This run uses the ASAP7 PDK with modified .lib files. The gates' delay, capacitance and power values were changed, so the results differ from those of the original ASAP7. The other PDK files (.lef, .gds, wire RC) are unchanged.

### config.mk
export PLATFORM = asap7
export DESIGN_NAME = speedtest_readout_stream
export DESIGN_NICKNAME = d
export VERILOG_FILES = /design/src/rtl/speedtest_readout_pkg.sv /design/src/rtl/speedtest_snap_fifo.sv /design/src/rtl/speedtest_readout_stream.sv
export SDC_FILE = /design/constraint.sdc
export NUM_CORES = 1
export LEC_CHECK = 0
export ABC_CLOCK_PERIOD_IN_PS = 1170
export BC_NLDM_LIB_FILES = /design/modified/asap7sc7p5t_AO_RVT_FF_nldm_211120.lib /design/modified/asap7sc7p5t_INVBUF_RVT_FF_nldm_220122.lib /design/modified/asap7sc7p5t_OA_RVT_FF_nldm_211120.lib /design/modified/asap7sc7p5t_SIMPLE_RVT_FF_nldm_211120.lib /design/modified/asap7sc7p5t_SEQ_RVT_FF_nldm_220123.lib
export BUFFER_PORTS_ARGS = -buffer_cell BUFx2_ASAP7_75t_R
export CAP_MARGIN = 20
export CORE_ASPECT_RATIO = 0.7
export CORE_MARGIN = 1.2
export CORE_UTILIZATION = 29
export CORNER = BC
export CTS_CLUSTER_DIAMETER = 15
export DETAILED_ROUTE_END_ITERATION = 12
export HOLD_SLACK_MARGIN = 12.0
export SLEW_MARGIN = 20
export SYNTH_ARGS = -nofsm -noshare
export SYNTH_HDL_FRONTEND = slang
export SYNTH_SLANG_ARGS = --single-unit
### constraint.sdc
# times in ps, capacitances in fF
create_clock -name clk -period 1170 [get_ports clk]
set_input_delay 58.5 -clock clk [delete_from_list [all_inputs] [get_ports clk]]
set_output_delay 58.5 -clock clk [all_outputs]
set_load 10 [all_outputs]
### src/rtl/speedtest_readout_pkg.sv
// speedtest_readout_pkg
// Shared types and helpers for the speed-test readout stream:
//   - ser_state_t           : serializer state encoding
//   - words_per_snapshot()  : number of output words per snapshot
//   - DROP_CNT_W            : width of the saturating drop counter
`timescale 1ns/1ps

package speedtest_readout_pkg;

    localparam int DROP_CNT_W = 8;

    typedef enum logic {
        IDLE = 1'b0,
        SEND = 1'b1
    } ser_state_t;

    function automatic int words_per_snapshot(input int n_ch, input int word_w);
        return (n_ch + word_w - 1) / word_w;
    endfunction

endpackage

### src/rtl/speedtest_snap_fifo.sv
// speedtest_snap_fifo
// Synchronous show-ahead FIFO holding complete snapshots.
// rdata always presents the oldest entry while empty is low.
// A push on a full FIFO is accepted only if a pop happens in the same cycle.
// Ports:
//   clk, reset     : clock, asynchronous active-high reset
//   push, wdata    : write request and data
//   pop, rdata     : read request and head-of-queue data
//   full, empty    : occupancy flags
//   count          : current occupancy (0..DEPTH)
`timescale 1ns/1ps

module speedtest_snap_fifo #(
    parameter int WIDTH = 64,
    parameter int DEPTH = 16
) (
    input  logic                     clk,
    input  logic                     reset,
    input  logic                     push,
    input  logic [WIDTH-1:0]         wdata,
    input  logic                     pop,
    output logic [WIDTH-1:0]         rdata,
    output logic                     full,
    output logic                     empty,
    output logic [$clog2(DEPTH):0]   count
);

    localparam int AW = $clog2(DEPTH);

    logic [WIDTH-1:0] r_mem [DEPTH];
    logic [AW-1:0]    r_wr_ptr;
    logic [AW-1:0]    r_rd_ptr;
    logic [AW:0]      r_count;
    logic             w_do_push;
    logic             w_do_pop;

    assign full      = (r_count == (AW+1)'(DEPTH));
    assign empty     = (r_count == '0);
    assign count     = r_count;
    assign rdata     = r_mem[r_rd_ptr];
    assign w_do_pop  = pop && !empty;
    assign w_do_push = push && (!full || w_do_pop);

    // Storage carries no reset; validity is tracked by the pointers/count.
    always_ff @(posedge clk) begin
        if (w_do_push) begin
            r_mem[r_wr_ptr] <= wdata;
        end
    end

    always_ff @(posedge clk or posedge reset) begin
        if (reset) begin
            r_wr_ptr <= '0;
            r_rd_ptr <= '0;
            r_count  <= '0;
        end else begin
            if (w_do_push) begin
                r_wr_ptr <= r_wr_ptr + 1'b1;
            end
            if (w_do_pop) begin
                r_rd_ptr <= r_rd_ptr + 1'b1;
            end
            case ({w_do_push, w_do_pop})
                2'b10:   r_count <= r_count + 1'b1;
                2'b01:   r_count <= r_count - 1'b1;
                default: r_count <= r_count;
            endcase
        end
    end

endmodule

### src/rtl/speedtest_readout_stream.sv
// speedtest_readout_stream
// Periodically snapshots N_CH asynchronous comparator outputs, buffers the
// snapshots in a DEPTH-entry FIFO and streams each one as WORD_W-bit words,
// least-significant word first, over a valid/ready interface.
// Optional build macro: SPEEDTEST_TIMESTAMP_EN adds a free-running cycle
// counter latched with every snapshot and sent as a header word before word 0.
// Ports:
//   clk, reset           : clock, asynchronous active-high reset
//   din                  : raw comparator outputs (asynchronous)
//   enable               : sampling enable; low holds the period counter at 0
//   sample_period        : cycles between samples (0 behaves as 1)
//   dout/dout_valid/
//   dout_ready/dout_last : output word stream, dout_last on final data word
//   overflow, drop_cnt   : sticky drop flag and saturating drop count
//   clear_ovf            : synchronous clear of overflow and drop_cnt
//   fill_level           : current FIFO occupancy
`timescale 1ns/1ps

module speedtest_readout_stream
    import speedtest_readout_pkg::*;
#(
    parameter int N_CH   = 64,
    parameter int WORD_W = 32,
    parameter int DEPTH  = 16,
    parameter int DIV_W  = 16
) (
    input  logic                     clk,
    input  logic                     reset,
    input  logic [N_CH-1:0]          din,
    input  logic                     enable,
    input  logic [DIV_W-1:0]         sample_period,
    output logic [WORD_W-1:0]        dout,
    output logic                     dout_valid,
    input  logic                     dout_ready,
    output logic                     dout_last,
    output logic                     overflow,
    input  logic                     clear_ovf,
    output logic [DROP_CNT_W-1:0]    drop_cnt,
    output logic [$clog2(DEPTH):0]   fill_level
);

    localparam int NW = words_per_snapshot(N_CH, WORD_W);
`ifdef SPEEDTEST_TIMESTAMP_EN
    localparam int NWT = NW + 1;
`else
    localparam int NWT = NW;
`endif
    localparam int SNAP_W = NWT * WORD_W;
    localparam int IDX_W  = (NWT > 1) ? $clog2(NWT) : 1;

    logic [N_CH-1:0]          r_sync1;
    logic [N_CH-1:0]          r_sync2;
    logic [DIV_W-1:0]         r_period_cnt;
    logic [DIV_W-1:0]         w_period_m1;
    logic                     w_strobe;
    logic [NW*WORD_W-1:0]     w_data_pad;
    logic [SNAP_W-1:0]        w_snap;
    logic [SNAP_W-1:0]        w_rdata;
    logic                     w_full;
    logic                     w_empty;
    logic                     w_pop;
    logic                     w_drop;
    logic                     w_accept;
    ser_state_t               r_state;
    logic [SNAP_W-1:0]        r_buf;
    logic [IDX_W-1:0]         r_idx;
    logic [WORD_W-1:0]        r_dout;
    logic                     r_dout_valid;
    logic                     r_dout_last;
    logic                     r_overflow;
    logic [DROP_CNT_W-1:0]    r_drop_cnt;

    always_ff @(posedge clk or posedge reset) begin
        if (reset) begin
            r_sync1 <= '0;
            r_sync2 <= '0;
        end else begin
            r_sync1 <= din;
            r_sync2 <= r_sync1;
        end
    end

    // >= rather than == so that lowering sample_period on the fly cannot
    // leave the counter stranded above the new terminal count.
    assign w_period_m1 = (sample_period == '0) ? '0 : sample_period - 1'b1;
    assign w_strobe    = enable && (r_period_cnt >= w_period_m1);

    always_ff @(posedge clk or posedge reset) begin
        if (reset) begin
            r_period_cnt <= '0;
        end else if (!enable || w_strobe) begin
            r_period_cnt <= '0;
        end else begin
            r_period_cnt <= r_period_cnt + 1'b1;
        end
    end

    always_comb begin
        w_data_pad           = '0;
        w_data_pad[N_CH-1:0] = r_sync2;
    end

`ifdef SPEEDTEST_TIMESTAMP_EN
    logic [WORD_W-1:0] r_ts;

    always_ff @(posedge clk or posedge reset) begin
        if (reset) begin
            r_ts <= '0;
        end else begin
            r_ts <= r_ts + 1'b1;
        end
    end

    // Timestamp occupies the least-significant word so it is sent first.
    assign w_snap = {w_data_pad, r_ts};
`else
    assign w_snap = w_data_pad;
`endif

    speedtest_snap_fifo #(
        .WIDTH (SNAP_W),
        .DEPTH (DEPTH)
    ) u_fifo (
        .clk   (clk),
        .reset (reset),
        .push  (w_strobe),
        .wdata (w_snap),
        .pop   (w_pop),
        .rdata (w_rdata),
        .full  (w_full),
        .empty (w_empty),
        .count (fill_level)
    );

    assign w_accept = r_dout_valid && dout_ready;
    // Pop when idle, or when the final word is being accepted so the next
    // snapshot follows without a bubble.
    assign w_pop    = !w_empty &&
                      ((r_state == IDLE) || (r_state == SEND && w_accept && r_dout_last));
    assign w_drop   = w_strobe && w_full && !w_pop;

    always_ff @(posedge clk or posedge reset) begin
        if (reset) begin
            r_state      <= IDLE;
            r_buf        <= '0;
            r_idx        <= '0;
            r_dout       <= '0;
            r_dout_valid <= 1'b0;
            r_dout_last  <= 1'b0;
        end else if (w_pop) begin
            r_state      <= SEND;
            r_dout       <= w_rdata[WORD_W-1:0];
            r_buf        <= w_rdata >> WORD_W;
            r_idx        <= '0;
            r_dout_valid <= 1'b1;
            r_dout_last  <= (NWT == 1);
        end else if (r_state == SEND && w_accept) begin
            if (r_dout_last) begin
                r_state      <= IDLE;
                r_dout_valid <= 1'b0;
                r_dout_last  <= 1'b0;
            end else begin
                r_dout      <= r_buf[WORD_W-1:0];
                r_buf       <= r_buf >> WORD_W;
                r_idx       <= r_idx + 1'b1;
                r_dout_last <= (r_idx == IDX_W'(NWT - 2));
            end
        end
    end

    always_ff @(posedge clk or posedge reset) begin
        if (reset) begin
            r_overflow <= 1'b0;
            r_drop_cnt <= '0;
        end else if (clear_ovf) begin
            r_overflow <= 1'b0;
            r_drop_cnt <= '0;
        end else if (w_drop) begin
            r_overflow <= 1'b1;
            if (r_drop_cnt != '1) begin
                r_drop_cnt <= r_drop_cnt + 1'b1;
            end
        end
    end

    assign dout       = r_dout;
    assign dout_valid = r_dout_valid;
    assign dout_last  = r_dout_last;
    assign overflow   = r_overflow;
    assign drop_cnt   = r_drop_cnt;

endmodule

### asap7_excerpts/config.mk
# Excerpt of asap7/config.mk
# The design's config.mk overrides what is set with ?=.
export DONT_USE_CELLS          = *x1p*_ASAP7* *xp*_ASAP7*
export DONT_USE_CELLS          += SDF* ICG*
export PLACE_DENSITY ?= 0.60
export MIN_ROUTING_LAYER       ?= M2
export MIN_CLK_ROUTING_LAYER   ?= M4
export MAX_ROUTING_LAYER       ?= M7
### asap7_excerpts/tech.lef
# Excerpt of asap7/lef/asap7_tech_1x_201209.lef
LAYER M2
  TYPE ROUTING ;
  DIRECTION HORIZONTAL ;
  WIDTH 0.018 ;
  PITCH 0.045 0.036 ;
END M2
LAYER M3
  TYPE ROUTING ;
  DIRECTION VERTICAL ;
  PITCH 0.036 ;
  WIDTH 0.018 ;
END M3
LAYER M4
  TYPE ROUTING ;
  DIRECTION HORIZONTAL ;
  PITCH 0.048 ;
  WIDTH 0.024 ;
END M4
LAYER M5
  TYPE ROUTING ;
  DIRECTION VERTICAL ;
  PITCH 0.048 ;
  WIDTH 0.024 ;
END M5
LAYER M6
  TYPE ROUTING ;
  DIRECTION HORIZONTAL ;
  PITCH 0.064 ;
  WIDTH 0.032 ;
END M6
LAYER M7
  TYPE ROUTING ;
  DIRECTION VERTICAL ;
  PITCH 0.064 ;
  WIDTH 0.032 ;
  TYPE ROUTING ;
  DIRECTION VERTICAL ;
END M7
# Excerpt of asap7/lef/asap7sc7p5t_28_R_1x_220121a.lef
SITE asap7sc7p5t
  CLASS CORE ;
  SIZE 0.054 BY 0.270 ;
END asap7sc7p5t
### asap7_excerpts/setRC.tcl
# Excerpt of asap7/setRC.tcl
# Resistance in kohm and capacitance in fF, per um of wire. Final timing uses extracted values instead.
set_layer_rc -layer M2 -resistance 4.62311E-02 -capacitance 1.84542E-01
set_layer_rc -layer M3 -resistance 3.63251E-02 -capacitance 1.53955E-01
set_layer_rc -layer M4 -resistance 2.03083E-02 -capacitance 1.89434E-01
set_layer_rc -layer M5 -resistance 1.93005E-02 -capacitance 1.71593E-01
set_layer_rc -layer M6 -resistance 1.18619E-02 -capacitance 1.76146E-01
set_layer_rc -layer M7 -resistance 1.25311E-02 -capacitance 1.47030E-01
set_wire_rc -signal -resistance 3.23151E-02 -capacitance 1.73323E-01
set_wire_rc -clock -resistance 5.13971E-02 -capacitance 1.44549E-01
### asap7_excerpts/modified/cells.lib
/* Modified .lib (not the original ASAP7 values) */
/* An excerpt, not the whole library; the values are the modified ones that the flow read. Cells:
   for some kinds of gate, the type with the most total area after synthesis of run 1. Some cells of
   the worst setup path after layout of run 1 are included. Some of that path's arcs have their
   delay table, with only the index points near the path's slews and loads. Where several tables fit
   an arc's edges, the slowest sets its delay; tables that set no delay on this path are left out.
   Further tables are examples, with their first few index points only. All files have the units and
   conditions of the first. Other cells, attributes and tables are omitted. */
/* /design/modified/asap7sc7p5t_AO_RVT_FF_nldm_211120.lib (modified) */
library (asap7sc7p5t_AO_RVT_FF_nldm_211120) {
  delay_model : table_lookup;
  capacitive_load_unit (1,ff);
  leakage_power_unit : "1pW";
  time_unit : "1ps";
  voltage_unit : "1V";
  nom_voltage : 0.77;
  lu_table_template (delay_template_7x7_x1) {
    variable_1 : input_net_transition;
    variable_2 : total_output_net_capacitance;
  }
  power_lut_template (power_template_7x7_x1) {
    variable_1 : input_transition_time;
    variable_2 : total_output_net_capacitance;
  }
  cell (AOI21x1_ASAP7_75t_R) {
    area : 0.11664;
    leakage_power () {
      value : 146.235;
    }
    pin (Y) {
      direction : output;
      function : "(!A1 * !B) + (!A2 * !B)";
      timing () {
        related_pin : "B";
        timing_sense : negative_unate;
        timing_type : combinational;
        when : "(A1 * !A2)";
        cell_fall (delay_template_7x7_x1) {
          index_1 ("10, 20");
          index_2 ("0.72, 1.44, 2.88");
          values ( \
            "5.71, 7.1474, 9.49546", \
            "7.19576, 9.05828, 12.0262" \
          );
        }
      }
      internal_power () {
        related_pin : "B";
        when : "(!A1 * !A2)";
        rise_power (power_template_7x7_x1) {
          index_1 ("5, 10, 20");
          index_2 ("0.36, 0.72, 1.44");
          values ( \
            "0.25984, 0.263666, 0.267642", \
            "0.255467, 0.25759, 0.261334", \
            "0.258863, 0.259622, 0.260985" \
          );
        }
      }
    }
    pin (A1) {
      direction : input;
      capacitance : 1.2026;
    }
    pin (A2) {
      direction : input;
      capacitance : 1.05708;
    }
    pin (B) {
      direction : input;
      capacitance : 1.20437;
    }
  }
}
/* /design/modified/asap7sc7p5t_INVBUF_RVT_FF_nldm_220122.lib (modified) */
library (asap7sc7p5t_INVBUF_RVT_FF_nldm_211120) {
  lu_table_template (delay_template_7x7_x1) {
    variable_1 : input_net_transition;
    variable_2 : total_output_net_capacitance;
  }
  cell (BUFx2_ASAP7_75t_R) {
    area : 0.0729;
    leakage_power () {
      value : 221.795;
    }
    pin (Y) {
      direction : output;
      function : "A";
      timing () {
        related_pin : "A";
        timing_sense : positive_unate;
        timing_type : combinational;
        cell_fall (delay_template_7x7_x1) {
          index_1 ("5, 10");
          index_2 ("2.88, 5.76, 11.52");
          values ( \
            "20.9114, 26.0241, 35.3264", \
            "23.1084, 28.1819, 37.4814" \
          );
        }
      }
    }
    pin (A) {
      direction : input;
      capacitance : 0.715532;
    }
  }
  cell (INVx1_ASAP7_75t_R) {
    area : 0.04374;
    leakage_power () {
      value : 49.5766;
    }
    pin (Y) {
      direction : output;
      function : "!A";
      timing () {
        related_pin : "A";
        timing_sense : negative_unate;
        timing_type : combinational;
        cell_rise (delay_template_7x7_x1) {
          index_1 ("5, 10, 20");
          index_2 ("0.72, 1.44, 2.88");
          values ( \
            "7.20728, 9.94776, 15.314", \
            "9.2583, 12.2814, 17.6235", \
            "12.1609, 16.1764, 22.504" \
          );
        }
      }
    }
    pin (A) {
      direction : input;
      capacitance : 0.991388;
    }
  }
}
/* /design/modified/asap7sc7p5t_OA_RVT_FF_nldm_211120.lib (modified) */
library (asap7sc7p5t_OA_RVT_FF_nldm_211120) {
  lu_table_template (delay_template_7x7_x1) {
    variable_1 : input_net_transition;
    variable_2 : total_output_net_capacitance;
  }
  cell (OA211x2_ASAP7_75t_R) {
    area : 0.11664;
    leakage_power () {
      value : 186.779;
    }
    pin (Y) {
      direction : output;
      function : "(A1 * B * C) + (A2 * B * C)";
    }
    pin (A1) {
      direction : input;
      capacitance : 0.687281;
    }
    pin (A2) {
      direction : input;
      capacitance : 0.724432;
    }
    pin (B) {
      direction : input;
      capacitance : 0.555012;
    }
    pin (C) {
      direction : input;
      capacitance : 0.568021;
    }
  }
  cell (OA22x2_ASAP7_75t_R) {
    area : 0.1458;
    pin (Y) {
      direction : output;
      function : "(A1 * B1) + (A1 * B2) + (A2 * B1) + (A2 * B2)";
      timing () {
        related_pin : "A2";
        timing_sense : positive_unate;
        timing_type : combinational;
        when : "(!A1 * B1 * !B2)";
        cell_fall (delay_template_7x7_x1) {
          index_1 ("10, 20, 40");
          index_2 ("2.88, 5.76");
          values ( \
            "22.2732, 26.6899", \
            "25.2872, 29.7036", \
            "30.4856, 35.0017" \
          );
        }
      }
    }
    pin (A1) {
      direction : input;
      capacitance : 0.775734;
    }
    pin (A2) {
      direction : input;
      capacitance : 0.824981;
    }
    pin (B1) {
      direction : input;
      capacitance : 0.715268;
    }
    pin (B2) {
      direction : input;
      capacitance : 0.785122;
    }
  }
}
/* /design/modified/asap7sc7p5t_SIMPLE_RVT_FF_nldm_211120.lib (modified) */
library (asap7sc7p5t_SIMPLE_RVT_FF_nldm_250407) {
  lu_table_template (delay_template_7x7) {
    variable_1 : input_net_transition;
    variable_2 : total_output_net_capacitance;
  }
  power_lut_template (power_template_7x7) {
    variable_1 : input_transition_time;
    variable_2 : total_output_net_capacitance;
  }
  cell (AND2x2_ASAP7_75t_R) {
    area : 0.08748;
    cell_leakage_power : 118.806;
    leakage_power () {
      value : 118.806;
    }
    pin (Y) {
      direction : output;
      function : "(A * B)";
    }
    pin (A) {
      direction : input;
      capacitance : 0.559872;
    }
    pin (B) {
      direction : input;
      capacitance : 0.571241;
    }
  }
  cell (AND4x2_ASAP7_75t_R) {
    area : 0.11664;
    pin (Y) {
      direction : output;
      function : "(A * B * C * D)";
      timing () {
        related_pin : "A";
        timing_sense : positive_unate;
        timing_type : combinational;
        cell_rise (delay_template_7x7) {
          index_1 ("160, 320");
          index_2 ("23.04, 46.08, 92.16");
          values ( \
            "102.299, 140.492, 215.699", \
            "120.403, 158.426, 233.664" \
          );
        }
      }
    }
    pin (A) {
      direction : input;
      capacitance : 0.65028;
    }
    pin (B) {
      direction : input;
      capacitance : 0.607506;
    }
    pin (C) {
      direction : input;
      capacitance : 0.605253;
    }
    pin (D) {
      direction : input;
      capacitance : 0.622807;
    }
  }
  cell (FAx1_ASAP7_75t_R) {
    area : 0.20412;
    cell_leakage_power : 338.852;
    leakage_power () {
      value : 338.852;
    }
    pin (CON) {
      direction : output;
      function : "(!A * !B) + (!A * !CI) + (!B * !CI)";
      timing () {
        related_pin : "A";
        timing_sense : negative_unate;
        timing_type : combinational;
        cell_rise (delay_template_7x7) {
          index_1 ("5, 10, 20");
          index_2 ("0.72, 1.44, 2.88");
          values ( \
            "15.4507, 19.6086, 27.833", \
            "16.9404, 21.1123, 29.3611", \
            "19.6656, 23.8372, 32.1068" \
          );
        }
      }
    }
    pin (SN) {
      direction : output;
      function : "(A * B * !CI) + (A * !B * CI) + (!A * B * CI) + (!A * !B * !CI)";
    }
    pin (A) {
      direction : input;
      capacitance : 2.94232;
    }
    pin (B) {
      direction : input;
      capacitance : 3.22845;
    }
    pin (CI) {
      direction : input;
      capacitance : 2.37786;
    }
  }
  cell (NAND2x1_ASAP7_75t_R) {
    area : 0.08748;
    cell_leakage_power : 165.762;
    leakage_power () {
      value : 165.762;
    }
    pin (Y) {
      direction : output;
      function : "(!A) + (!B)";
      timing () {
        related_pin : "A";
        timing_sense : negative_unate;
        timing_type : combinational;
        cell_rise (delay_template_7x7) {
          index_1 ("5, 10, 20");
          index_2 ("0.72, 1.44");
          values ( \
            "10.8569, 13.6601", \
            "13.1516, 15.9715", \
            "17.212, 20.5673" \
          );
        }
      }
      internal_power () {
        related_pin : "B";
        rise_power (power_template_7x7) {
          index_1 ("5, 10, 20");
          index_2 ("0.72, 1.44, 2.88");
          values ( \
            "0.253812, 0.277499, 0.299171", \
            "0.231492, 0.252042, 0.275945", \
            "0.223601, 0.235895, 0.252388" \
          );
        }
      }
    }
    pin (A) {
      direction : input;
      capacitance : 1.10056;
    }
    pin (B) {
      direction : input;
      capacitance : 1.10216;
    }
  }
  cell (NOR2x1_ASAP7_75t_R) {
    area : 0.08748;
    cell_leakage_power : 100.462;
    leakage_power () {
      value : 100.462;
    }
    pin (Y) {
      direction : output;
      function : "(!A * !B)";
      timing () {
        related_pin : "A";
        timing_sense : negative_unate;
        timing_type : combinational;
        cell_rise (delay_template_7x7) {
          index_1 ("5, 10, 20");
          index_2 ("0.72, 1.44, 2.88");
          values ( \
            "7.48223, 9.5654, 13.6398", \
            "8.8262, 10.9759, 15.0707", \
            "10.5577, 13.1207, 17.6706" \
          );
        }
      }
    }
    pin (A) {
      direction : input;
      capacitance : 1.42717;
    }
    pin (B) {
      direction : input;
      capacitance : 1.44649;
    }
  }
  cell (OR3x1_ASAP7_75t_R) {
    area : 0.08748;
    cell_leakage_power : 152.894;
    leakage_power () {
      value : 152.894;
    }
    pin (Y) {
      direction : output;
      function : "(A) + (B) + (C)";
      timing () {
        related_pin : "A";
        timing_sense : positive_unate;
        timing_type : combinational;
        cell_fall (delay_template_7x7) {
          index_1 ("40, 80, 160");
          index_2 ("2.88, 5.76");
          values ( \
            "41.2567, 50.5348", \
            "49.5065, 58.8216", \
            "62.3483, 71.7662" \
          );
        }
      }
    }
    pin (A) {
      direction : input;
      capacitance : 0.640621;
    }
    pin (B) {
      direction : input;
      capacitance : 0.600923;
    }
    pin (C) {
      direction : input;
      capacitance : 0.633343;
    }
  }
  cell (TIEHIx1_ASAP7_75t_R) {
    area : 0.04374;
    cell_leakage_power : 1.85077;
    leakage_power () {
      value : 1.85077;
    }
    pin (H) {
      direction : output;
      function : "1";
    }
  }
  cell (XNOR2x2_ASAP7_75t_R) {
    area : 0.16038;
    cell_leakage_power : 239.266;
    leakage_power () {
      value : 239.266;
    }
    pin (Y) {
      direction : output;
      function : "(A * B) + (!A * !B)";
    }
    pin (A) {
      direction : input;
      capacitance : 1.36362;
    }
    pin (B) {
      direction : input;
      capacitance : 1.27807;
    }
  }
  cell (XOR2x1_ASAP7_75t_R) {
    area : 0.17496;
    pin (Y) {
      direction : output;
      function : "(A * !B) + (!A * B)";
      timing () {
        related_pin : "B";
        timing_sense : non_unate;
        timing_type : combinational;
        cell_rise (delay_template_7x7) {
          index_1 ("10, 20");
          index_2 ("0.72, 1.44, 2.88");
          values ( \
            "11.4087, 14.2277, 19.5918", \
            "13.3152, 16.673, 22.5392" \
          );
        }
      }
    }
    pin (A) {
      direction : input;
      capacitance : 2.14257;
    }
    pin (B) {
      direction : input;
      capacitance : 2.13812;
    }
  }
}
/* /design/modified/asap7sc7p5t_SEQ_RVT_FF_nldm_220123.lib (modified) */
library (asap7sc7p5t_SEQ_RVT_FF_nldm_220123) {
  lu_table_template (delay_template_7x7) {
    variable_1 : input_net_transition;
    variable_2 : total_output_net_capacitance;
  }
  power_lut_template (passive_power_template_7x1) {
    variable_1 : input_transition_time;
  }
  cell (DFFHQNx1_ASAP7_75t_R) {
    area : 0.2916;
    leakage_power () {
      value : 340.577;
    }
    pin (QN) {
      direction : output;
      function : "IQN";
      timing () {
        related_pin : "CLK";
        timing_sense : non_unate;
        timing_type : rising_edge;
        cell_rise (delay_template_7x7) {
          index_1 ("5, 10");
          index_2 ("0.72, 1.44");
          values ( \
            "37.4679, 41.1657", \
            "39.2139, 42.8674" \
          );
        }
      }
    }
    pin (CLK) {
      direction : input;
      capacitance : 0.662953;
      internal_power () {
        when : "(!D * !QN)";
        fall_power (passive_power_template_7x1) {
          index_1 ("5, 10, 20");
          values ( \
            "0.525555, 0.521313, 0.517537" \
          );
        }
      }
    }
    pin (D) {
      direction : input;
      capacitance : 0.789114;
    }
    ff (IQN,IQNN) {
      clocked_on : "CLK";
      next_state : "!D";
    }
  }
}
# results with the modified .lib
Cells and area after synthesis of run 1, for the excerpt's cell types
{"lib_cell": "DFFHQNx1", "count": 1024, "area_um2": 298.598}
{"lib_cell": "NAND2x1", "count": 928, "area_um2": 81.181}
{"lib_cell": "AOI21x1", "count": 576, "area_um2": 67.185}
{"lib_cell": "OA211x2", "count": 495, "area_um2": 57.737}
{"lib_cell": "AND2x2", "count": 654, "area_um2": 57.212}
{"lib_cell": "BUFx2", "count": 444, "area_um2": 32.368}
{"lib_cell": "INVx1", "count": 653, "area_um2": 28.562}
{"lib_cell": "OR3x1", "count": 215, "area_um2": 18.808}
{"lib_cell": "NOR2x1", "count": 58, "area_um2": 5.074}
{"lib_cell": "XNOR2x2", "count": 17, "area_um2": 2.726}
{"lib_cell": "OA22x2", "count": 5, "area_um2": 0.729}
{"lib_cell": "FAx1", "count": 2, "area_um2": 0.408}
{"lib_cell": "XOR2x1", "count": 1, "area_um2": 0.175}
{"lib_cell": "TIEHIx1", "count": 1, "area_um2": 0.044}
{"lib_cell": "types not in the excerpt (30)", "count": 1314, "area_um2": 197.967}
{"lib_cell": "all cells", "count": 6387, "area_um2": 848.775}

Worst setup path after layout of run 1, arc by arc
Extracted parasitics: loads include the wires, and delays are computed at the effective capacitance, not at the whole load.
{"block": "layout_launch", "path_type": "input to register", "port_arrival_ps": 58.5}
{"lib_cell": "BUFx2", "pins": "A to Y", "edge_in_out": "fall to fall", "wire_delay_in_ps": 0.0, "input_slew_ps": 0.1, "fanout": 6, "load_cap_fF": 5.65, "arc_delay_ps": 23.4, "t_out_ps": 81.9}
{"lib_cell": "OR4x1", "pins": "C to Y", "edge_in_out": "fall to fall", "wire_delay_in_ps": 0.3, "input_slew_ps": 23.9, "fanout": 14, "load_cap_fF": 19.83, "arc_delay_ps": 92.5, "t_out_ps": 174.8}
{"lib_cell": "OR3x1", "pins": "A to Y", "edge_in_out": "fall to fall", "wire_delay_in_ps": 4.4, "input_slew_ps": 135.7, "fanout": 5, "load_cap_fF": 4.60, "arc_delay_ps": 63.9, "t_out_ps": 243.1}
{"lib_cell": "OA22x2", "pins": "A2 to Y", "edge_in_out": "fall to fall", "wire_delay_in_ps": 0.2, "input_slew_ps": 37.2, "fanout": 2, "load_cap_fF": 3.39, "arc_delay_ps": 30.4, "t_out_ps": 273.6}
{"lib_cell": "XOR2x1", "pins": "B to Y", "edge_in_out": "fall to rise", "wire_delay_in_ps": 0.4, "input_slew_ps": 15.0, "fanout": 1, "load_cap_fF": 0.78, "arc_delay_ps": 12.6, "t_out_ps": 286.7}
{"lib_cell": "AND3x1", "pins": "A to Y", "edge_in_out": "rise to rise", "wire_delay_in_ps": 0.1, "input_slew_ps": 24.0, "fanout": 2, "load_cap_fF": 1.91, "arc_delay_ps": 30.2, "t_out_ps": 316.9}
{"lib_cell": "AND4x1", "pins": "C to Y", "edge_in_out": "rise to rise", "wire_delay_in_ps": 0.2, "input_slew_ps": 20.2, "fanout": 1, "load_cap_fF": 0.66, "arc_delay_ps": 28.5, "t_out_ps": 345.6}
{"lib_cell": "AO221x1", "pins": "A2 to Y", "edge_in_out": "rise to rise", "wire_delay_in_ps": 0.1, "input_slew_ps": 12.3, "fanout": 28, "load_cap_fF": 28.63, "arc_delay_ps": 74.0, "t_out_ps": 419.7}
{"lib_cell": "AND4x2", "pins": "A to Y", "edge_in_out": "rise to rise", "wire_delay_in_ps": 20.5, "input_slew_ps": 177.5, "fanout": 46, "load_cap_fF": 53.56, "arc_delay_ps": 141.4, "t_out_ps": 581.6}
{"lib_cell": "BUFx3", "pins": "A to Y", "edge_in_out": "rise to rise", "wire_delay_in_ps": 35.7, "input_slew_ps": 245.4, "fanout": 44, "load_cap_fF": 49.98, "arc_delay_ps": 97.4, "t_out_ps": 714.7}
{"lib_cell": "AND2x2", "pins": "B to Y", "edge_in_out": "rise to rise", "wire_delay_in_ps": 21.6, "input_slew_ps": 164.2, "fanout": 1, "load_cap_fF": 1.27, "arc_delay_ps": 39.5, "t_out_ps": 775.8}
{"lib_cell": "AOI21x1", "pins": "B to Y", "edge_in_out": "rise to fall", "wire_delay_in_ps": 0.1, "input_slew_ps": 14.4, "fanout": 1, "load_cap_fF": 0.91, "arc_delay_ps": 6.8, "t_out_ps": 782.6}
{"block": "layout_path_end", "arrival_time_ps": 782.7, "required_ps": 1276.5, "setup_slack_ps": 493.8}

# results with the modified .lib
==> metrics.txt, run 1 <==
DR pass1 iterations=5; port bufs=132; CTS resizes=0; reg2reg start=r_period_cnt[9]; sequential-to-total area share from yosys stat=0.456; total power=4.68 mW; Nets=6859; achievable frequency=1480 MHz; first-pass GRT wire length=30.5 mm; Max Buffers Root-to-Sink=3; Site Rows=167; synth unique cells=44; cell area after synthesis=849 µm²; Placer Congestion=0.546; Sink Count=1257; TritonCTS clock tree=built; clock buffer count from CTS=55; number of I/O pins=133; leading area contributor after synthesis=DFFHQNx1; DR vias=57600; Clk pwr share=0.340; Detailed Route WL=20.8 mm; Setup Fix Bufs, Post-CTS=0; core area=0.00291 mm²; vias in the first global route=51300; Tcrit/Tclk final=0.578; critical path data arrival time=783 ps; status=completed; synthesized area per cell=0.133 µm²; Gate power share=0.397; largest net degree at the start of global routing=117; Flop pwr share=0.264; chip height=47.7 µm; # DRC=0; Worst VDD drop=3.51 mV; Max-Cap Viols=0; routed vias/inst=7.87; worst flop-to-flop path endpoint=u_fifo.r_mem[10][44]; Sw Share=0.386; GRT Total Usage=0.0759; Ys Warns=1; ANT nets after route=0; r2r setup slk=504 ps; CTS root buf=BUFx16f; crit path time final=676 ps; Min-Delay Path Class=reg -> reg; setup TNS=0 ps; Slew Limit Headroom=0.157; Initial Util=0.291; share of layout cells above drive strength 1=0.367; Switch Pwr=1.80 mW; Slew Viols, Final=0; CP Class=in -> reg; end of the critical path=u_fifo.r_mem[10][44]; Final setup viols=0; CP max-delay cell=AND4x2; post-route core utilization=0.314; most area-consuming cells after synthesis=DFFHQNx1 35%, DFFASRHQNx1 10%, NAND2x1 9.6%; Avg WL per Cell=2.84 µm; width of the chip=67.1 µm; R2R cell count=10; post-synth top area share=0.352; worst slew pin tran=270 ps; Lkg Pwr=1260 nW; Critical Path Source Type=input pin; unrepaired setup endpoints after global routing=no; DRT iter0 DRCs=1139; H-tree levels=2; Total Die Area=0.00320 mm²; PD cells=5120 mW/mm²; global route overflow=0; CTS clk-pin slew, worst paths=30 ps; HPWL Detailed=12.5 mm; Clock Latency Late Sink=126 ps; hold path startpoint=r_sync1[42]; cells after synthesis=6387; CP Max Fanout=46; Layout area overhead=7.71%; final hold viol count=0; CTS Hold Buffers Added=419; Pint=2.87 mW; Clock Skew=18.5 ps; # diodes=0; Crit. End Element=flop; Max stage delay on crit path=141 ps; Req. time, crit path=1277 ps; number of synthesized register bits=1257; worst-path cell chain=BUFx2, OR4x1, OR3x1, OA22x2, XOR2x1, AND3x1, AND4x1, AO221x1, AND4x2, BUFx3, AND2x2, AOI21x1; CP startpoint=sample_period[2]
## worst min-delay path by stage
stage / end / slack, ps / cells past startpoint
CTS: r_sync1[2] / 12 / 7
floorplan: u_fifo.r_mem[9][25] / 36 / 1
global route: r_sync1[55] / 24 / 7
detailed placement: u_fifo.r_mem[9][27] / 37 / 1
global placement: u_fifo.r_mem[2][24] / 37 / 1
finish: r_sync2[42] / 24 / 1
## cell families after synthesis
group           after synthesis  synth area share
other cells                   1         0.0000515
buf+inv                    1189            0.0836
flops                      1257             0.456
compound gates             1922             0.248
fa+ha+maj                     4          0.000790
xor+xnor                     23           0.00436
simple gates               1991             0.207
## per-stage QoR
step           worst slack [ps]  hold WS (ps)  area (µm²)  instances
3_3_place_gp                394          37.0         850       6789
3_5_place_dp                395          37.3         850       6789
5_1_grt                     478          24.2         914       7322
6_report                    494          24.4         914       7322
2_1_floorplan               323          36.3         859       6619
4_1_cts                     517          12.4         911       7312
## power groups by stage
stage	logic (mW)	registers (mW)	clock network, mW
after floorplan	1.56	1.25	0
after global placement	1.76	1.28	0
after detailed placement	1.76	1.28	0
after CTS	1.81	1.23	1.60
after global routing	1.92	1.24	1.65
final	1.86	1.23	1.59
## flip-flops by register name (all words and copies together), names as in the netlist
register,cells
u_fifo.r_rd_ptr,4
overflow,1
drop_cnt,8
dout,32
r_idx,1
u_fifo.r_mem,1024
r_sync2,64
r_buf,32
r_sync1,64
dout_last,1
dout_valid,1
u_fifo.r_wr_ptr,4
u_fifo.count,5
r_period_cnt,16
## cells in the final DEF (no fill, tap or decap), types with 6 or more instances in the layout
cell / instances
INVx1: 651
TIEHIx1: 233
DFFHQNx1: 1024
BUFx2: 559
AND2x2: 653
BUFx6f: 29
BUFx3: 46
OR2x2: 13
AND4x1: 7
AND4x2: 12
OA21x2: 539
OA211x2: 495
NOR2x1: 58
DFFASRHQNx1: 233
BUFx4f: 6
AND3x1: 71
OR4x1: 11
BUFx24: 57
NAND2x1: 927
AO21x1: 218
BUFx16f: 11
OAI21x1: 74
AOI21x1: 576
OR3x1: 209
INVx3: 6
XNOR2x2: 17
INVx2: 8
## worst max-delay path: cells and delay by family
kind	cells	cell delay (ps)
AO/OA/AOI/OAI	3	111
XOR/XNOR	1	13
AND/OR/NAND/NOR	6	396
buffers and inverters	2	121
## Yosys cell counts, drive strengths merged
cell type	n
OR5	3
AND2	655
DFFHQN	1024
OA21	539
AO221	4
AO21	218
OR4	14
OR2	13
DFFASRHQN	233
NOR2	59
MAJ	2
AO31	1
OR3	216
XNOR2	17
OAI22	2
TIEHI	1
NAND3	1
AO32	1
INV	653
AO22	3
AOI21	576
OA31	4
NOR3	5
OA22	5
AND3	75
XOR2	6
AND4	19
OAI21	74
FA	2
BUF	536
OA211	495
NAND2	931
## layer usage
metal | part of all wire | up-vias | GRT usage | wire (µm)
M5 | 0.011 | 4 | 0.00657 | 219
M2 | 0.45 | 33100 | 0.203 | 9300
M3 | 0.45 | 2953 | 0.144 | 9410
M1 | - | 21400 | - | -
M4 | 0.090 | 177 | 0.0167 | 1880
M6 | 0.000048 | 0 | 0 | 1
M7 | 0 | - | 0 | 0
## cell type report
class | instances | area, µm²
Tap cell | 503 | 14.7
Inverter | 653 | 28.7
Clock inverter | 24 | 3.25
Clock buffer | 80 | 27.2
Tie cell | 233 | 10.2
Multi-Input combinational cell | 3940 | 392
Sequential cell | 1257 | 387
Fill cell | 12700 | 2000
Timing Repair Buffer | 632 | 51.5
No activity file was read; power rests on OpenSTA's default activity.
==> inputs of run 2 (changes only) <==
Settings changed: ABC_CLOCK_PERIOD_IN_PS 1170 to 610.
Clock period 1170 ps to 610 ps, I/O delays scaled along.
# results with the modified .lib
==> run 2 against run 1 <==
Compared with the run above: sequential share of layout area down 0.90 points; critical path depth is the same; wire length increased by 3.1%; die area did not move; flip-flop and latch count unchanged; final area is 2.2% higher; sequential power grew 92%; non-clock buffer count rose by 219; highest routed layer is now M5; worst setup slack lost 420 ps; register-to-register slack lost 430 ps.
==> metrics.txt, run 2 (synthesized netlist as in run 1, its figures left out) <==
CTS Hold Buffers Added=548 (+31%); width of the chip=67.1 µm (unchanged); Max Buffers Root-to-Sink=3 (unchanged); Placer Congestion=0.553 (+1.3%); port bufs=132 (unchanged); vias in the first global route=52300 (+1.9%); chip height=47.7 µm (unchanged); Sink Count=1257 (unchanged); fillers=12900 (+1.9%); Slew Limit Headroom=0.219 (+0.0614); core area=0.00291 mm² (unchanged); TritonCTS clock tree=built; M3 Wirelength=9.64 mm (+2.5%); Detailed Route WL=21.5 mm (+3.1%); DR pass1 iterations=4 (-1); M4 Wirelength=1.98 mm (+5.5%); placed cell area=861 µm² (+1.3%); commonest non-fill, non-tap cells in the layout=1024 x DFFHQNx1, 927 x NAND2x1, 686 x BUFx2, 653 x AND2x2, 648 x INVx1; delay-heaviest family, CP=simple AND/OR/NAND/NOR gates; post-route core utilization=0.321 (+0.00678); final hold viol count=0 (unchanged); Clock Latency Late Sink=130 ps (+5 ps); share of layout cells above drive strength 1=0.387 (+0.0200); PnR worst setup slack=69.6 ps (-424 ps); Final Cell Area=934 µm² (+2.2%); largest net degree at the start of global routing=126 (+7.7%); Lkg Pwr=1310 nW (+4.1%); unrepaired setup endpoints after global routing=no; critical path buffer and inverter count=4 (+2); CP max-delay cell=DFFASRHQNx1; Critical Path Source Type=flop; ANT nets after route=0 (unchanged); # diodes=0 (unchanged); achievable frequency=1850 MHz; most used cell, CP=BUFx6f; DR vias=58700 (+1.8%); # DRC=0 (unchanged); Layout area overhead=10.0%; Slew Viols, Final=0 (unchanged); number of I/O pins=133 (unchanged); Initial Util=0.291 (unchanged); CP Max Fanout=19 (-59%); HPWL Detailed=13.5 mm (+7.8%); worst-path cell chain=INVx1, NAND2x1, OR5x1, NAND3x1, AND4x1, AO221x1, BUFx2, BUFx6f, NAND2x2, OR3x4, BUFx6f, AOI21x1; max reg flops=1024 (unchanged); Min-Delay Path Class=reg -> reg; Avg WL per Cell=2.85 µm (+0.15%); Max stage delay on crit path=75 ps (-66 ps); global route overflow=0 (unchanged); commonest non-fill, non-tap cell in the layout=DFFHQNx1; Clock Skew=21.0 ps (+2.52 ps); routed vias/inst=7.78 (-1.1%); Nets=7078 (+3.2%); critical path data arrival time=645 ps (-138 ps); Top Registers=u_fifo.r_mem x1024, r_sync1 x64, r_sync2 x64; largest register by flop count=u_fifo.r_mem; status=completed; r2r setup slk=70 ps (-435 ps); first-pass GRT wire length=31.4 mm (+3.0%); Max-Cap Viols=0 (unchanged); DRT iter0 DRCs=1225 (+7.6%); PD cells=9670 mW/mm² (+89%); Site Rows=167 (unchanged); H-tree levels=2 (unchanged); Worst VDD drop=7.26 mV (+110%); CTS clk-pin slew, worst paths=27 ps (-3 ps); GRT Total Usage=0.0785 (+0.00256); total power=9.03 mW (+93%); worst slew pin tran=250 ps (-19.6 ps); clock buffer count from CTS=55 (unchanged); setup TNS=0 ps (unchanged); Place WS=32.5 ps (-362 ps); M2 Routed Length=9.58 mm (+2.9%); Final setup viols=0 (unchanged); CP Class=reg -> reg; Setup Fix Bufs, Post-CTS=0 (unchanged); Tcrit/Tclk final=0.886; Total Die Area=0.00320 mm² (unchanged); CTS root buf=BUFx16f; Req. time, crit path=714 ps (-562 ps); Crit. End Element=flop; crit path time final=540 ps
## run 2: metal layers
layer	GRT usage	up-vias	share of wire
M5	0.00739	0	0.012
M1	-	21800	-
M4	0.0173	195	0.092
M6	0	0	0
M2	0.210	33600	0.45
M3	0.148	3010	0.45
M7	0	-	0
## run 2: area by class of cell
type,count,area (µm²),share of cell area
multi-input cells,3940,392,0.419
clock inverters,19,3.28,0.00351
clock buffers,84,27.9,0.0299
repair buffers,851,70.5,0.0755
well taps,503,14.7,0.0157
flip-flops and latches,1257,387,0.414
tie cells,233,10.2,0.0109
inverters,653,28.8,0.0308
## run 2: worst paths after layout
path                                 start                   to  cells after the start
setup / recovery           r_period_cnt[9]  u_fifo.r_mem[8][14]                     12
hold / removal                 r_sync1[38]          r_sync2[38]                      1
setup reg to reg           r_period_cnt[9]  u_fifo.r_mem[8][14]                     12
hold reg to reg                r_sync1[38]          r_sync2[38]                      1
max in group asynchronous            reset          r_sync1[55]                      8
min in group asynchronous            reset             dout[26]                      7
## run 2: power breakdown
group	total [mW]	internal [mW]	switching, mW
Clock	3.09	1.71	1.37
Sequential	2.36	2.23	0.138
Combinational	3.58	1.59	1.99
## run 2: per-stage QoR
stage	hold slack, ps	cells
detailed placement	34.7	6884
floorplan	19.4	6619
finish	31.0	7540
global route	23.7	7540
CTS	12.0	7535
global placement	34.8	6884
==> inputs of run 3 (changes only) <==
Settings changed: CORE_UTILIZATION 29 to 30.
# results with the modified .lib
==> run 3 against run 2 <==
Compared with the run above: the flow now finishes with violations (max-slew violations); cell count fell by 0.33%; final area fell by 0.13%; utilization up 1.1 points; maximum frequency down 3.6%; clock-buffer cell count decreased by 5; wire length shrank 1.9%; die area decreased by 3.2%; critical path depth decreased by 4; combinational power about the same; sequential power is essentially flat; worst setup slack worse by 20 ps; first-iteration DRC count is 1.7% higher.
==> metrics.txt, run 3 (synthesized netlist as in run 1, its figures left out) <==
placed cell area=860 µm² (about the same); unrepaired setup endpoints after global routing=no; critical path data arrival time=668 ps (+24 ps); Site Rows=164 (-1.8%); Clock Latency Late Sink=129 ps (about the same); GRT Total Usage=0.0792 (+0.000674); Sink Count=1257 (unchanged); Worst VDD drop=5.94 mV (-18%); crit path time final=560 ps (+20.0 ps); Top Registers=u_fifo.r_mem x1024, r_sync1 x64, r_sync2 x64; Final setup viols=0 (unchanged); share of layout cells above drive strength 1=0.386 (-0.00168); Critical Path Source Type=flop; vias in the first global route=51900 (-0.76%); end of the critical path=dout[17]; DRT iter0 DRCs=1246 (+1.7%); largest net degree at the start of global routing=160 (+27%); Clock Skew=24.7 ps (+3.69 ps); largest register by flop count=u_fifo.r_mem; clock buffer count from CTS=56 (+1.8%); M4 Wirelength=1.98 mm (-0.30%); final hold viol count=0 (unchanged); CTS Hold Buffers Added=540 (-1.5%); Setup Fix Bufs, Post-CTS=0 (unchanged); Detailed Route WL=21.1 mm (-1.9%); Slew Limit Headroom=-0.0373 (-0.256); Max stage delay on crit path=101 ps (+26 ps); Nets=7061 (-0.24%); flip-flop and latch area=387 µm² (unchanged); status=finished, violations left; Tcrit/Tclk final=0.919 (+0.0328); number of I/O pins=133 (unchanged); Initial Util=0.302 (+0.0104); CTS root buf=BUFx16f; # diodes=0 (unchanged); M2 Routed Length=9.38 mm (-2.0%); Max Buffers Root-to-Sink=3 (unchanged); HPWL Detailed=13.1 mm (-2.5%); core area=0.00281 mm² (-3.4%); chip height=46.9 µm (-1.6%); Final Cell Area=933 µm² (-0.13%); global route overflow=0 (unchanged); commonest non-fill, non-tap cells in the layout=1024 x DFFHQNx1, 927 x NAND2x1, 682 x BUFx2, 653 x AND2x2, 650 x INVx1; Req. time, crit path=718 ps (+4 ps); Min-Delay Path Class=reg -> reg; CP startpoint=u_fifo.r_rd_ptr[1]; worst flop-to-flop path endpoint=dout[17]; Crit. End Element=flop; critical path buffer and inverter count=2 (-2); M3 Wirelength=9.42 mm (-2.3%); reg2reg start=u_fifo.r_rd_ptr[1]; routed vias/inst=7.79 (+0.17%); CTS resizes=0; CP Class=reg -> reg; fillers=12500 (-3.0%); port bufs=132 (unchanged); DR vias=58600 (-0.16%); CTS clk-pin slew, worst paths=26 ps (-2 ps); Placer Congestion=0.559 (+1.1%); R2R cell count=8 (-4); Avg WL per Cell=2.80 µm (-1.6%); r2r setup slk=50 ps (-20 ps); first-pass GRT wire length=30.9 mm (-1.9%); delay-heaviest family, CP=compound AO/OA/AOI/OAI gates; max reg flops=1024 (unchanged); cell depth of the worst setup path=8 (-4); PD cells=9710 mW/mm² (+0.44%); failing checks=max-slew violations; worst-path cell chain=BUFx24, BUFx24, OA211x2, OR3x1, OA211x2, OR3x1, OA21x2, AO21x1; total power=9.06 mW (+0.31%); achievable frequency=1780 MHz (-3.6%); width of the chip=66.0 µm (-1.6%); setup TNS=0 ps (unchanged); Multi-input gate area=392 µm² (unchanged); ANT nets after route=0 (unchanged); Lkg Pwr=1310 nW (about the same); Max-Cap Viols=0 (unchanged); TritonCTS clock tree=built; H-tree levels=2 (unchanged); # DRC=0 (unchanged); worst slew pin tran=332 ps (+81.9 ps); CP Max Fanout=104 (+85); DR pass1 iterations=4 (unchanged); Slew Viols, Final=22 (+22); Total Die Area=0.00309 mm² (-3.2%); Layout area overhead=9.89%; CP max-delay cell=DFFASRHQNx1; commonest non-fill, non-tap cell in the layout=DFFHQNx1
==> run 3: changes by cell type in the layout (fill, tap and decap cells not counted), sizes merged <==
cell / before / now
BUF: 935 / 912
CKINVDC: 6 / 4
INV: 666 / 675
==> run 3: cell type report <==
type                    instances  area share
multi-input cells            3940       0.420
flip-flops and latches       1257       0.415
repair buffers                833      0.0750
inverters                     653      0.0308
clock buffers                  79      0.0297
well taps                     494      0.0154
tie cells                     233      0.0109
clock inverters                26     0.00333
==> run 3: where the power goes <==
part	internal, mW	switching (mW)
combinational	1.63	1.97
clock	1.72	1.37
sequential	2.23	0.144
total	5.57	3.49
==> run 3: routing by layer <==
layer / part of all wire / GRT usage / vias to the layer above
M1: - / - / 21800
M7: 0 / 0 / -
M2: 0.45 / 0.213 / 33500
M3: 0.45 / 0.149 / 3088
M4: 0.094 / 0.0159 / 193
M6: 0 / 0 / 0
M5: 0.013 / 0.00804 / 0
==> run 3: worst min-delay path by stage <==
stage | start | end | slack (ps) | depth (start not counted)
after CTS | din[17] | r_sync1[17] | 12 | 8
after global placement | din[39] | r_sync1[39] | 35 | 1
after detailed placement | din[39] | r_sync1[39] | 35 | 1
after global routing | r_sync1[52] | r_sync2[52] | 27 | 1
final | r_sync1[52] | r_sync2[52] | 26 | 1
after floorplan | din[0] | r_sync1[0] | 19 | 0
==> run 3: metrics by stage <==
step                hold slack, ps  cells  worst slack, ps  utilization
floorplan                     19.4   6619             29.7            -
global placement              34.8   6863             40.5        0.306
detailed placement            34.7   6865             46.3        0.306
CTS                           12.3   7510             92.7        0.331
global route                  26.6   7515             68.6        0.332
finish                        25.8   7515             49.6        0.332
